===== config.mk =====
export PLATFORM = asap7
export DESIGN_NAME = cla_mp_add_seq
export DESIGN_NICKNAME = d
export VERILOG_FILES = /design/src/rtl/cla_pkg.sv /design/src/rtl/cla_adder16.sv /design/src/rtl/cla_mp_add_seq.sv
export SDC_FILE = /design/constraint.sdc
export NUM_CORES = 1
export LEC_CHECK = 0
export BUFFER_PORTS_ARGS = -buffer_cell BUFx2_ASAP7_75t_R
export CORE_AREA = 3 3 21.1 21.3
export CORNER = TC
export CTS_CLUSTER_SIZE = 14
export DETAILED_ROUTE_END_ITERATION = 6
export DIE_AREA = 0 0 24.1 24.3
export PLACE_DENSITY = 0.74
export SETUP_SLACK_MARGIN = 50.0
export SYNTH_ARGS = -nofsm -noshare
export SYNTH_HDL_FRONTEND = slang
export SYNTH_SLANG_ARGS = --single-unit

===== constraint.sdc =====
# times in ps, capacitances in fF
create_clock -name clk -period 529 [get_ports clk]
set_input_delay 26.45 -clock clk [delete_from_list [all_inputs] [get_ports clk]]
set_output_delay 26.45 -clock clk [all_outputs]
set_load 0.5 [all_outputs]

===== src/rtl/cla_pkg.sv =====
// Shared definitions for the multi-precision CLA add/subtract sequencer.
package cla_pkg;

    localparam int SLICE_W = 16;

    typedef enum logic [1:0] {
        IDLE = 2'd0,
        RUN  = 2'd1,
        DONE = 2'd2
    } state_t;

    // Ceiling log2, never below 1 so a 2-slice index still has one bit.
    function automatic int clog2(input int n);
        int r;
        r = 1;
        while ((1 << r) < n) r++;
        return r;
    endfunction

endpackage


===== src/rtl/cla_adder16.sv =====
// Combinational 16-bit carry-lookahead adder: 4-bit group generate/propagate
// with a second-level lookahead across the four groups.
module cla_adder16 (
    input  logic [15:0] a,
    input  logic [15:0] b,
    input  logic        ci,
    output logic [15:0] s,
    output logic        co,
    output logic        c15
);

    logic [15:0] g;
    logic [15:0] p;
    logic [15:0] c;
    logic [3:0]  gg;
    logic [3:0]  gp;
    logic [4:0]  cg;

    assign g = a & b;
    assign p = a ^ b;

    for (genvar k = 0; k < 4; k++) begin : g_grp
        localparam int B = 4 * k;

        assign gg[k] = g[B+3]
                     | (p[B+3] & g[B+2])
                     | (p[B+3] & p[B+2] & g[B+1])
                     | (p[B+3] & p[B+2] & p[B+1] & g[B]);
        assign gp[k] = p[B+3] & p[B+2] & p[B+1] & p[B];

        // Carries inside a group depend only on the group's own carry-in.
        assign c[B]   = cg[k];
        assign c[B+1] = g[B] | (p[B] & cg[k]);
        assign c[B+2] = g[B+1] | (p[B+1] & g[B]) | (p[B+1] & p[B] & cg[k]);
        assign c[B+3] = g[B+2] | (p[B+2] & g[B+1]) | (p[B+2] & p[B+1] & g[B])
                      | (p[B+2] & p[B+1] & p[B] & cg[k]);
    end

    assign cg[0] = ci;
    assign cg[1] = gg[0] | (gp[0] & ci);
    assign cg[2] = gg[1] | (gp[1] & gg[0]) | (gp[1] & gp[0] & ci);
    assign cg[3] = gg[2] | (gp[2] & gg[1]) | (gp[2] & gp[1] & gg[0])
                 | (gp[2] & gp[1] & gp[0] & ci);
    assign cg[4] = gg[3] | (gp[3] & gg[2]) | (gp[3] & gp[2] & gg[1])
                 | (gp[3] & gp[2] & gp[1] & gg[0])
                 | (gp[3] & gp[2] & gp[1] & gp[0] & ci);

    assign s   = p ^ c;
    assign co  = cg[4];
    assign c15 = c[15];

endmodule


===== src/rtl/cla_mp_add_seq.sv =====
// Multi-precision add/subtract sequencer: one shared 16-bit CLA processes
// one slice per cycle, LSW first, with the carry chained through a register.
module cla_mp_add_seq
    import cla_pkg::*;
#(
    parameter int WORDS = 4
) (
    input  logic                     clk,
    input  logic                     rst_n,
    input  logic                     start,
    input  logic                     op_sub,
    input  logic                     cin,
    input  logic [SLICE_W*WORDS-1:0] a,
    input  logic [SLICE_W*WORDS-1:0] b,
    output logic                     busy,
    output logic                     done,
    output logic [SLICE_W*WORDS-1:0] sum,
    output logic                     cout,
    output logic                     ovf
);

    localparam int W     = SLICE_W * WORDS;
    localparam int IDX_W = clog2(WORDS);
    localparam logic [IDX_W-1:0] LAST_IDX = IDX_W'(WORDS - 1);

    state_t             state;
    logic [IDX_W-1:0]   idx;
    logic               carry;
    logic [W-1:0]       a_reg;
    logic [W-1:0]       b_reg;

    logic [SLICE_W-1:0] a_slice;
    logic [SLICE_W-1:0] b_slice;
    logic [SLICE_W-1:0] s_slice;
    logic               add_co;
    logic               add_c15;

    assign a_slice = a_reg[int'(idx)*SLICE_W +: SLICE_W];
    assign b_slice = b_reg[int'(idx)*SLICE_W +: SLICE_W];

    cla_adder16 u_adder (
        .a   (a_slice),
        .b   (b_slice),
        .ci  (carry),
        .s   (s_slice),
        .co  (add_co),
        .c15 (add_c15)
    );

    always_ff @(posedge clk or negedge rst_n) begin
        if (!rst_n) begin
            state <= IDLE;
            idx   <= '0;
            carry <= 1'b0;
            a_reg <= '0;
            b_reg <= '0;
            sum   <= '0;
            busy  <= 1'b0;
            done  <= 1'b0;
            cout  <= 1'b0;
            ovf   <= 1'b0;
        end else begin
            case (state)
                IDLE, DONE: begin
                    done <= 1'b0;
                    if (start) begin
                        // Subtraction is A + ~B + 1 - borrow_in.
                        a_reg <= a;
                        b_reg <= op_sub ? ~b : b;
                        carry <= cin ^ op_sub;
                        idx   <= '0;
                        sum   <= '0;
                        busy  <= 1'b1;
                        state <= RUN;
                    end else begin
                        state <= IDLE;
                    end
                end
                RUN: begin
                    sum[int'(idx)*SLICE_W +: SLICE_W] <= s_slice;
                    carry <= add_co;
                    if (idx == LAST_IDX) begin
                        cout  <= add_co;
                        ovf   <= add_co ^ add_c15;
                        busy  <= 1'b0;
                        done  <= 1'b1;
                        state <= DONE;
                    end else begin
                        idx <= idx + 1'b1;
                    end
                end
                default: begin
                    busy  <= 1'b0;
                    done  <= 1'b0;
                    state <= IDLE;
                end
            endcase
        end
    end

endmodule


==> results.md, run 1 <==
- Status: finished, violations left
- Leak Pwr: 0.1496 uW
- CP max FO: 49
- Slew Viols, Final: 121
- # DRC: 0
- Critical Setup Path Class: flip-flop to flip-flop
- Compound-Gate Fraction of Synth Area: 0.2019
- Die Wd: 24.10 microns
- TritonCTS Buffers: 17
- P_int: 1861 uW
- Die Height: 24.30 microns
- Worst setup skew after layout: 8.405 ps
- I/O Buffers: 200
- Initial core utilization: 0.5185
- Violated checks: hold timing, slew limit
- Critical path startpoint category: flip-flop
- RePlAce Congestion: 0.5772
- Syn-to-layout area delta: 31.10%
- Post-synth top area share: 0.4550
- Adder-cell share of the synthesized area: 0.01172
- Post-synthesis xor/xnor area fraction: 0.07796
- Sw Share: 0.4204
- Multi-input gate area in the final layout: 78.54 sq um
- Final setup violating endpoints: 0
- Synthesized area: 166.6 sq um
- Latest clock arrival within the worst-skew pair: 90 ps
- Hpwl dp: 3023 microns
- Most frequent cells in the layout: BUFx2 (500), DFFASRHQNx1 (200), TIEHIx1 (200)
- Placed cell area: 189.4 sq um
- Clock share of power: 0.109
- Yosys reg bits: 200
- VDD IR-drop max: 7.287 mV
- Most common cell after layout, fill and taps aside: BUFx2
- Synth area leaders: DFFASRHQNx1 (45%), AO21x1 (7.6%), NAND2x1 (6.2%), OA21x2 (4.8%), XOR2x2 (4.7%)
- Slew @ Worst Pin: 535.9 ps
- Clock sink total: 200
- Logic pwr share: 0.630
- Synthesis Warnings: 1
- Clk root buf: BUFx4
- Antenna Cells: 0
- Main synth FF type: DFFASRHQNx1
- Mapped Cells: 1152
- First-pass GRT wire length: 6641 microns
- Routed wire length: 4406 microns
- Fmax: 2.101 GHz
- Layout Nets: 1955
- TritonCTS clock tree: built
- Share of post-route cells with drive strength above 1: 0.4508
- Post-route ant nets: 0
- Reg clk slew, reported paths: 19 ps
- Fin util: 0.6797
- Max Root-Sink Buffers: 2
- Post-synth top area cell: DFFASRHQNx1
- Sequential share of power: 0.262
- I/O pin total: 201
- Synth unique cells: 43
- Sequential Area: 75.82 sq um
- Vias per cell: 6.710
- Total grt overflow: 0
- Pin count of the biggest net entering global routing: 156
- DR pass1 iterations: 7
- Fin crit share: 0.8998
- Worst Path Arrival: 546 ps
- Required time of the critical path: 599 ps
- Tmin final: 476.0 ps
- Relative slew slack: -0.6746
- Post-synthesis simple-gate area fraction: 0.1769
- Worst hold path class: input port to async pin
- GR Util All Layers: 0.08883
- Routed vias: 13150
- DIE AREA: 585.6 sq um
- Mean Syn Cell Area: 0.1446 sq um
- Vias in the first global route: 12020
- Largest family of logic cells by synthesized area: compound AO/OA/AOI/OAI gates
- WHS: -2.133 ps
- Core area: 321.4 sq um
- Switching power total: 1350 uW
- Max-cap violations: 0
- Sequential fraction of the synthesis area: 0.4550
- Fin area: 218.5 sq um
- RSZ-0062 raised after global routing: true
- Ys async rst share: 1.000
- 1st-iter DRT viols: 400
- Setup crit end kind: flip-flop
- Htree depth: 4
- Row count: 66
- Pwr Density: 14700 mW/mm^2
- WL/cell: 2.248 microns
- Filler cell count: 1594
- Hold Vio Cnt, Final: 2
==> layer usage <==
metal	global-route usage	routed length, microns	up-vias
M2	0.1970	1552	7158
M3	0.1682	2010	972
M6	0	1	0
M5	0.03587	274	4
M4	0.03505	567	126
M1	-	-	4892
M7	0	0	-
==> power groups by stage <==
stage	sequential, uW	combinational, uW	clock [uW]
after detailed placement	847	1900	0
after CTS	837	1990	348
final	840	2020	348
after floorplan	819	1650	0
after global routing	849	2120	362
after global placement	847	1880	0
==> cell families (layout without fill, tap and decap cells) <==
group / Yosys count / count (layout)
other cells: 1 / 200
fa+ha+maj: 11 / 11
xor+xnor: 81 / 81
flops: 200 / 200
buf+inv: 214 / 691
simple gates: 330 / 330
compound gates: 315 / 315
==> synth_stat cells (2+ instances only) <==
master	n
OR4x1	5
BUFx2	71
MAJx2	4
OAI22x1	2
BUFx6f	3
AO21x1	145
INVx1	130
AO22x2	2
OAI21x1	11
AND4x1	6
NOR2x1	61
NAND2x1	118
AO211x2	11
OR3x1	13
AND3x1	85
AOI211x1	11
OA211x2	41
BUFx12f	3
NOR2x2	2
OA21x2	79
OR2x2	9
FAx1	7
OR3x2	4
AOI21x1	6
XNOR2x2	32
BUFx3	5
DFFASRHQNx1	200
AND2x2	23
XOR2x2	49
==> layout make-up <==
class,count,area share
clock buffers,19,0.01655
tie cells,200,0.04005
repair buffers,528,0.1823
multi-input cells,737,0.3595
flip-flops and latches,200,0.3471
clock inverters,13,0.01055
well taps,132,0.01762
inverters,131,0.02636
==> path summary, 6_finish.rpt <==
| path | start | to | slack [ps] | depth (start not counted) |
|---|---|---|---|---|
| worst max-delay path | idx[1] | ovf | 53 | 11 |
| worst min-delay path | rst_n | sum[27] | -2 | 5 |
| worst max register to register | idx[1] | ovf | 53 | 11 |
| worst min register to register | cout | cout | 59 | 1 |
| max in group asynchronous | rst_n | b_reg[43] | 350 | 5 |
| min in group clk | a[51] | a_reg[51] | 4 | 5 |
==> critical path, stage by stage (launching register included) <==
cell,delay [ps]
DFFASRHQNx1,67
BUFx6f,30
BUFx10,33
NAND2x1,28
OA211x2,31
AO21x1,27
XOR2x2,37
AND4x1,20
OR3x2,44
AOI21x1,49
AND3x4,41
OA31x2,25
==> repair_timing <==
action | CTS | global route
setup endpoints to repair | 12 | 19
hold endpoints to repair | 185 | 1
hold buffers | 299 | 1
gates cloned | 0 | 1
setup buffers | 1 | 5
gates resized for setup | 2 | 11
pin swaps | 1 | 5
==> metrics by stage <==
| step | setup TNS, ps | hold slack (ps) | cells | total power, uW | setup slack [ps] |
|---|---|---|---|---|---|
| 2_1_floorplan | -136.3 | 5.287 | 1351 | 2469 | -23.54 |
| 6_report | 0 | -2.133 | 1960 | 3211 | 52.98 |
| 3_5_place_dp | 0 | 45.41 | 1621 | 2748 | 39.16 |
| 5_1_grt | 0 | 0.1465 | 1960 | 3332 | 47.21 |
| 4_1_cts | 0 | 0.2013 | 1953 | 3178 | 54.04 |
| 3_3_place_gp | 0 | 46.63 | 1621 | 2729 | 47.04 |
Power figures use the tool's default switching activity.
==> run 2, diff against run 1 <==
--- a/config.mk
+++ b/config.mk
@@ -11,8 +11,11 @@
 export CTS_CLUSTER_SIZE = 14
 export DETAILED_ROUTE_END_ITERATION = 6
 export DIE_AREA = 0 0 24.1 24.3
-export PLACE_DENSITY = 0.74
+export PLACE_DENSITY = 0.76
+export REMOVE_ABC_BUFFERS = 1
 export SETUP_SLACK_MARGIN = 50.0
 export SYNTH_ARGS = -nofsm -noshare
 export SYNTH_HDL_FRONTEND = slang
+export SYNTH_HIERARCHICAL = 1
+export SYNTH_MINIMUM_KEEP_SIZE = 0
 export SYNTH_SLANG_ARGS = --single-unit
==> results.md, run 2 <==
- I/O Buffers: 200 (unchanged)
- Leak Pwr: 0.1603 uW (+7.1%)
- Adder-cell share of the synthesized area: 0.01374 (+0.002015)
- WL/cell: 2.196 microns (-2.3%)
- Antenna Cells: 0 (unchanged)
- Share of post-route cells with drive strength above 1: 0.4824 (+0.03165)
- Filler cell count: 1552 (-2.6%)
- Routed wire length: 4474 microns (+1.5%)
- Routed vias: 13600 (+3.4%)
- Worst setup skew after layout: 8.827 ps (+0.4221 ps)
- # DRC: 0 (unchanged)
- CP peak stage delay: 73 ps (+6 ps)
- I/O pin total: 201 (unchanged)
- Hold Vio Cnt, Final: 2 (unchanged)
- Placed cell area: 195.4 sq um (+3.1%)
- Required time of the critical path: 596 ps (-2 ps)
- Critical Path Slowest Stage Cell: DFFASRHQNx1
- Relative slew slack: -0.08557 (+0.5891)
- Tmin final: 520.4 ps (+44.36 ps)
- Hpwl dp: 3009 microns (-0.47%)
- Synth unique cells: 40 (-7.0%)
- First-pass GRT wire length: 6793 microns (+2.3%)
- Die Wd: 24.10 microns (unchanged)
- Slew @ Worst Pin: 347.4 ps (-188.5 ps)
- Htree depth: 4 (unchanged)
- Total grt overflow: 0 (unchanged)
- Commonest cells post-synth: DFFASRHQNx1 (200), AO21x1 (157), INVx1 (149), NAND2x1 (129), OA21x2 (100)
- Sequential fraction of the synthesis area: 0.4438 (-0.01122)
- Status: finished, violations left
- R2r startpoint: idx[0]
- Clock sink total: 200 (unchanged)
- Buf/Inv on CP: 4 (+2)
- Worst hold path class: input port to async pin
- Post-synth top area share: 0.4438 (-0.01122)
- Core area: 321.4 sq um (unchanged)
- Pin count of the biggest net entering global routing: 150 (-3.8%)
- Fin worst setup slack: 8.626 ps (-44.36 ps)
- TritonCTS clock tree: built
- RSZ-0062 raised after global routing: true
- M2 usage: 0.1981 (+0.001103)
- Post-synth top area cell: DFFASRHQNx1
- Mean Syn Cell Area: 0.1398 sq um (-3.3%)
- DR pass1 iterations: 5 (-2)
- Fin area: 223.9 sq um (+2.5%)
- R2R Path End: sum[15]
- Synthesis Warnings: 33 (+32)
- Initial core utilization: 0.5316 (+0.01311)
- Post-synthesis xor/xnor area fraction: 0.08278 (+0.004819)
- Synthesized area: 170.8 sq um (+2.5%)
- Post-route ant nets: 0 (unchanged)
- Ys async rst share: 1.000 (unchanged)
- Compound-Gate Fraction of Synth Area: 0.1779 (-0.02401)
- Reg2Reg Setup Slack: 9 ps (-44 ps)
- R2R cell count: 14 (+3)
- Synth area leaders: DFFASRHQNx1 (44%), AO21x1 (8.0%), NAND2x1 (6.6%), OA21x2 (6.0%), XOR2x2 (4.1%)
- Most common cell after layout, fill and taps aside: BUFx2
- Vias per cell: 6.678 (-0.48%)
- Vias in the first global route: 12560 (+4.5%)
- Setup crit end kind: flip-flop
- WHS: -3.370 ps (-1.237 ps)
- Main synth FF type: DFFASRHQNx1
- Final setup violating endpoints: 0 (unchanged)
- Latest clock arrival within the worst-skew pair: 90 ps (about the same)
- Post-synthesis simple-gate area fraction: 0.1954 (+0.01851)
- Reg clk slew, reported paths: 18 ps (about the same)
- DIE AREA: 585.6 sq um (unchanged)
- Count leader, synth: DFFASRHQNx1
- Mapped Cells: 1222 (+6.1%)
- Max Root-Sink Buffers: 2 (unchanged)
- Slew Viols, Final: 53 (-56%)
- Top delay family on crit path: compound AO/OA/AOI/OAI gates
- TritonCTS Buffers: 17 (unchanged)
- Worst Path Arrival: 587 ps (+42 ps)
- RePlAce Congestion: 0.5550 (-3.8%)
- Grt M3 use: 0.1750 (+0.006845)
- M4 Track Usage GR: 0.03917 (+0.004120)
- Crit-path cells: BUFx3, BUFx4f, OA211x2, AO21x1, OR2x2, AND3x1, AO21x1, MAJx2, INVx1, OAI21x1, BUFx3, XNOR2x1, AND5x1, AO21x1
- Largest family of logic cells by synthesized area: simple AND/OR/NAND/NOR gates
- Pwr Density: 15110 mW/mm^2 (+2.8%)
- Clk root buf: BUFx4
- Crit-path most repeated cell: AO21x1
- Syn-to-layout area delta: 31.03% (about the same)
- Critical Setup Path Class: flip-flop to flip-flop
- GR Util All Layers: 0.09039 (+0.001554)
- 1st-iter DRT viols: 276 (-31%)
- Fmax: 1.922 GHz (-8.5%)
- Fin crit share: 0.9837 (+0.08385)
- Max-cap violations: 0 (unchanged)
- Die Height: 24.30 microns (unchanged)
- Layout Nets: 2034 (+4.0%)
- Yosys reg bits: 200 (unchanged)
- Global routing's busiest layer: M2
- Row count: 66 (unchanged)
- Critical path startpoint category: flip-flop
- CP max FO: 48 (-2.0%)
- VDD IR-drop max: 7.947 mV (+9.1%)
- Dpl ws: -2.009 ps (-41.17 ps)
- Most frequent cells in the layout: BUFx2 (497), DFFASRHQNx1 (200), TIEHIx1 (200)
- Violated checks: hold timing, slew limit
[run 2: how the worst max path moves through the flow]
stage | slack [ps] | cells after the start | endpoint | from
after floorplan | -492 | 12 | sum[44] | idx[0]
after global placement | 2 | 14 | sum[28] | idx[0]
after detailed placement | -2 | 14 | sum[12] | idx[0]
after CTS | 12 | 16 | sum[15] | idx[0]
after global routing | -6 | 15 | sum[30] | idx[0]
final | 9 | 14 | sum[15] | idx[0]
[run 2: worst register-to-register path, stage by stage (launching register included)]
cell and delay [ps]:
DFFASRHQNx1 73, BUFx3 35, BUFx4f 39, OA211x2 82, AO21x1 33, OR2x2 32, AND3x1 18, AO21x1 26
MAJx2 29, INVx1 11, OAI21x1 15, BUFx3 24, XNOR2x1 22, AND5x1 45, AO21x1 18
[run 2: layout make-up]
class	count	area, sq um	share of cell area
timing repair buffer	552	42.76	0.1910
clock inverter	9	1.021	0.004559
inverter	153	6.765	0.03022
tap	132	3.849	0.01719
multi-input combinational	770	80.90	0.3614
clock buffer	21	3.995	0.01785
tie	200	8.748	0.03908
sequential	200	75.82	0.3387
[run 2: metrics by stage]
| step | utilization | hold WS (ps) | power, uW | setup TNS (ps) | std cells |
|---|---|---|---|---|---|
| final | 0.6965 | -3.370 | 3382 | 0 | 2037 |
| after global routing | 0.6965 | 0.3867 | 3512 | -28.68 | 2037 |
| after CTS | 0.6937 | 0.005496 | 3363 | 0 | 2033 |
| after detailed placement | 0.6078 | 42.47 | 2920 | -3.852 | 1700 |
| after global placement | 0.6078 | 43.53 | 2895 | 0 | 1700 |
| after floorplan | - | 5.287 | 2465 | -40564 | 1323 |
[run 2: cells by family after synthesis]
family / after synthesis
DFF: 200
xor gates and xnor gates: 88
AOI/OAI and AO/OA: 311
buffers and inverters: 251
adders and majority gates: 14
other: 1
and+or+nand+nor: 357
[run 2: per-layer routing]
metal / part of all wire / routed length [microns] / vias up
M1: - / - / 5146
M2: 0.34 / 1506 / 7295
M3: 0.47 / 2086 / 1039
M4: 0.15 / 650 / 119
M5: 0.051 / 226 / 4
M6: 0.00089 / 4 / 0
M7: 0 / 0 / -
[run 2: power breakdown]
part,switching (uW),internal [uW]
combinational,1070,1160
clock,167,163
sequential,108,716
total,1340,2040
[run 2: what timing repair did]
action	CTS	global route
setup buffers	8	1
endpoints found under the hold margin	180	3
pin swaps	11	18
gates cloned	1	0
hold buffers	294	3
resized for setup	9	4
setup endpoints to repair	43	46
==> run 3, diff against run 2 <==
--- a/config.mk
+++ b/config.mk
@@ -11,7 +11,7 @@
 export CTS_CLUSTER_SIZE = 14
 export DETAILED_ROUTE_END_ITERATION = 6
 export DIE_AREA = 0 0 24.1 24.3
-export PLACE_DENSITY = 0.76
+export PLACE_DENSITY = 0.9
 export REMOVE_ABC_BUFFERS = 1
 export SETUP_SLACK_MARGIN = 50.0
 export SYNTH_ARGS = -nofsm -noshare
==> results.md, run 3 (same netlist as run 2, synthesis figures left out) <==
- Filler cell count: 1349 (-13%)
- Die Wd: 24.10 microns (unchanged)
- Fmax: 1.889 GHz (-1.7%)
- TritonCTS Buffers: 17 (unchanged)
- # DRC: 0 (unchanged)
- GR Util All Layers: 0.09728 (+0.006892)
- Pwr Density: 15260 mW/mm^2 (+0.99%)
- Critical path startpoint: idx[0]
- Slew @ Worst Pin: 264.9 ps (-82.45 ps)
- Slew Viols, Final: 0 (-100%)
- R2r startpoint: idx[0]
- Fin crit share: 1.001 (+0.01682)
- Placed cell area: 194.0 sq um (-0.70%)
- Setup TNS: -0.2724 ps (-0.2724 ps)
- Htree depth: 4 (unchanged)
- Max Root-Sink Buffers: 2 (unchanged)
- Latest clock arrival within the worst-skew pair: 90 ps (about the same)
- Fin worst setup slack: -0.2724 ps (-8.898 ps)
- First-pass GRT wire length: 7262 microns (+6.9%)
- Clk root buf: BUFx4
- WHS: 3.583 ps (+6.953 ps)
- Pin count of the biggest net entering global routing: 115 (-23%)
- Final setup violating endpoints: 1 (+1)
- VDD IR-drop max: 8.054 mV (+1.3%)
- Required time of the critical path: 596 ps (about the same)
- Worst hold path class: input port to async pin
- Vias in the first global route: 13060 (+4.0%)
- Max-cap violations: 0 (unchanged)
- Fin util: 0.6966 (about the same)
- RePlAce Congestion: 0.5598 (+0.86%)
- Hold Vio Cnt, Final: 0 (-2)
- I/O Buffers: 200 (unchanged)
- I/O pin total: 201 (unchanged)
- Routed wire length: 4848 microns (+8.4%)
- Status: finished, violations left
- Critical path startpoint category: flip-flop
- Worst Path Arrival: 596 ps (+9 ps)
- Reg2Reg Setup Slack: -0.3 ps (-9 ps)
- Fin area: 223.9 sq um (about the same)
- Routed vias: 14110 (+3.7%)
- Relative slew slack: 0.1721 (+0.2576)
- CP max FO: 8 (-83%)
- DR pass1 iterations: 6 (+1)
- Antenna Cells: 0 (unchanged)
- Share of post-route cells with drive strength above 1: 0.4832 (+0.0007786)
- Crit path to: sum[46]
- TritonCTS clock tree: built
- Core area: 321.4 sq um (unchanged)
- Reg clk slew, reported paths: 20 ps (about the same)
- DIE AREA: 585.6 sq um (unchanged)
- RSZ-0062 raised after global routing: true
- Hpwl dp: 3149 microns (+4.7%)
- Most common cell after layout, fill and taps aside: BUFx2
- Initial core utilization: 0.5316 (unchanged)
- Critical Setup Path Class: flip-flop to flip-flop
- Worst setup skew after layout: 8.945 ps (+0.1181 ps)
- Vias per cell: 6.928 (+3.7%)
- Total grt overflow: 0 (unchanged)
- Tmin final: 529.3 ps (+8.898 ps)
- Violated checks: setup timing
- R2R cell count: 16 (+2)
- Post-route ant nets: 0 (unchanged)
- Clock sink total: 200 (unchanged)
- Die Height: 24.30 microns (unchanged)
- WL/cell: 2.381 microns (+8.4%)
- Layout Nets: 2032 (-0.098%)
- Syn-to-layout area delta: 31.05% (about the same)
- R2R Path End: sum[46]
- Row count: 66 (unchanged)
- Setup crit end kind: flip-flop
- Most frequent cells in the layout: BUFx2 (490), DFFASRHQNx1 (200), TIEHIx1 (200)
- 1st-iter DRT viols: 358 (+30%)
- Leak Pwr: 0.1601 uW (-0.12%)
run 3: cell types whose count changed in the layout (fill, tap and decap cells not counted), moves of 3 or more:
cell / before / now
AND5x1: 47 / 50
AND5x2: 3 / 0
BUFx2: 497 / 490
INVx5: 1 / 6
INVx3: 4 / 1
BUFx3: 35 / 39
run 3: worst min-delay path by stage:
stage,slack [ps],endpoint,startpoint,cells after the start
floorplan,5,a_reg[0],rst_n,0
global placement,52,b_reg[45],rst_n,1
detailed placement,52,b_reg[45],rst_n,1
CTS,0.1,b_reg[47],b[47],4
global route,0.5,b_reg[34],b[34],4
finish,4,b_reg[45],rst_n,5
run 3: what timing repair did:
item / in CTS / in global routing
hold buffers: 287 / 5
setup buffers: 20 / 1
endpoints found under the hold margin: 215 / 5
gates cloned: 1 / 0
pin swaps: 19 / 11
setup endpoints to repair: 39 / 43
run 3: layout make-up:
type | instances | area, sq um | share of cell area
sequential | 200 | 75.82 | 0.3386
tap | 132 | 3.849 | 0.01719
tie | 200 | 8.748 | 0.03907
multi-input combinational | 770 | 80.47 | 0.3594
clock buffer | 18 | 3.543 | 0.01582
inverter | 153 | 6.794 | 0.03035
timing repair buffer | 550 | 42.66 | 0.1905
clock inverter | 13 | 2.012 | 0.008987
run 3: critical path: stages (launching register included):
cell	delay, ps
DFFASRHQNx1	65
BUFx6f	27
BUFx6f	19
BUFx12f	18
NAND2x2	8
OA211x2	37
AO21x1	27
OA211x2	40
OA211x2	32
OA21x2	26
OR3x1	29
AO21x2	32
AND5x1	25
OR3x1	34
XNOR2x1	23
AND5x1	44
AO21x2	18
run 3: where the power goes:
group	switching, uW	internal, uW
registers	116	715
clock network	185	154
logic	1090	1160
run 3: stage by stage:
step | worst slack, ps | total power, uW | std cells
after global routing | -10.64 | 3528 | 2036
after CTS | 4.003 | 3373 | 2030
final | -0.2724 | 3416 | 2036
after detailed placement | -0.1346 | 2872 | 1691
after global placement | 11.69 | 2833 | 1691
after floorplan | -491.5 | 2465 | 1323
run 3: per-layer routing:
layer	up-vias	GRT usage	routed length [microns]
M4	144	0.04087	720
M1	5141	-	-
M2	7570	0.1964	1457
M5	0	0.02951	230
M6	0	0	0
M3	1251	0.2059	2439
M7	-	0	0
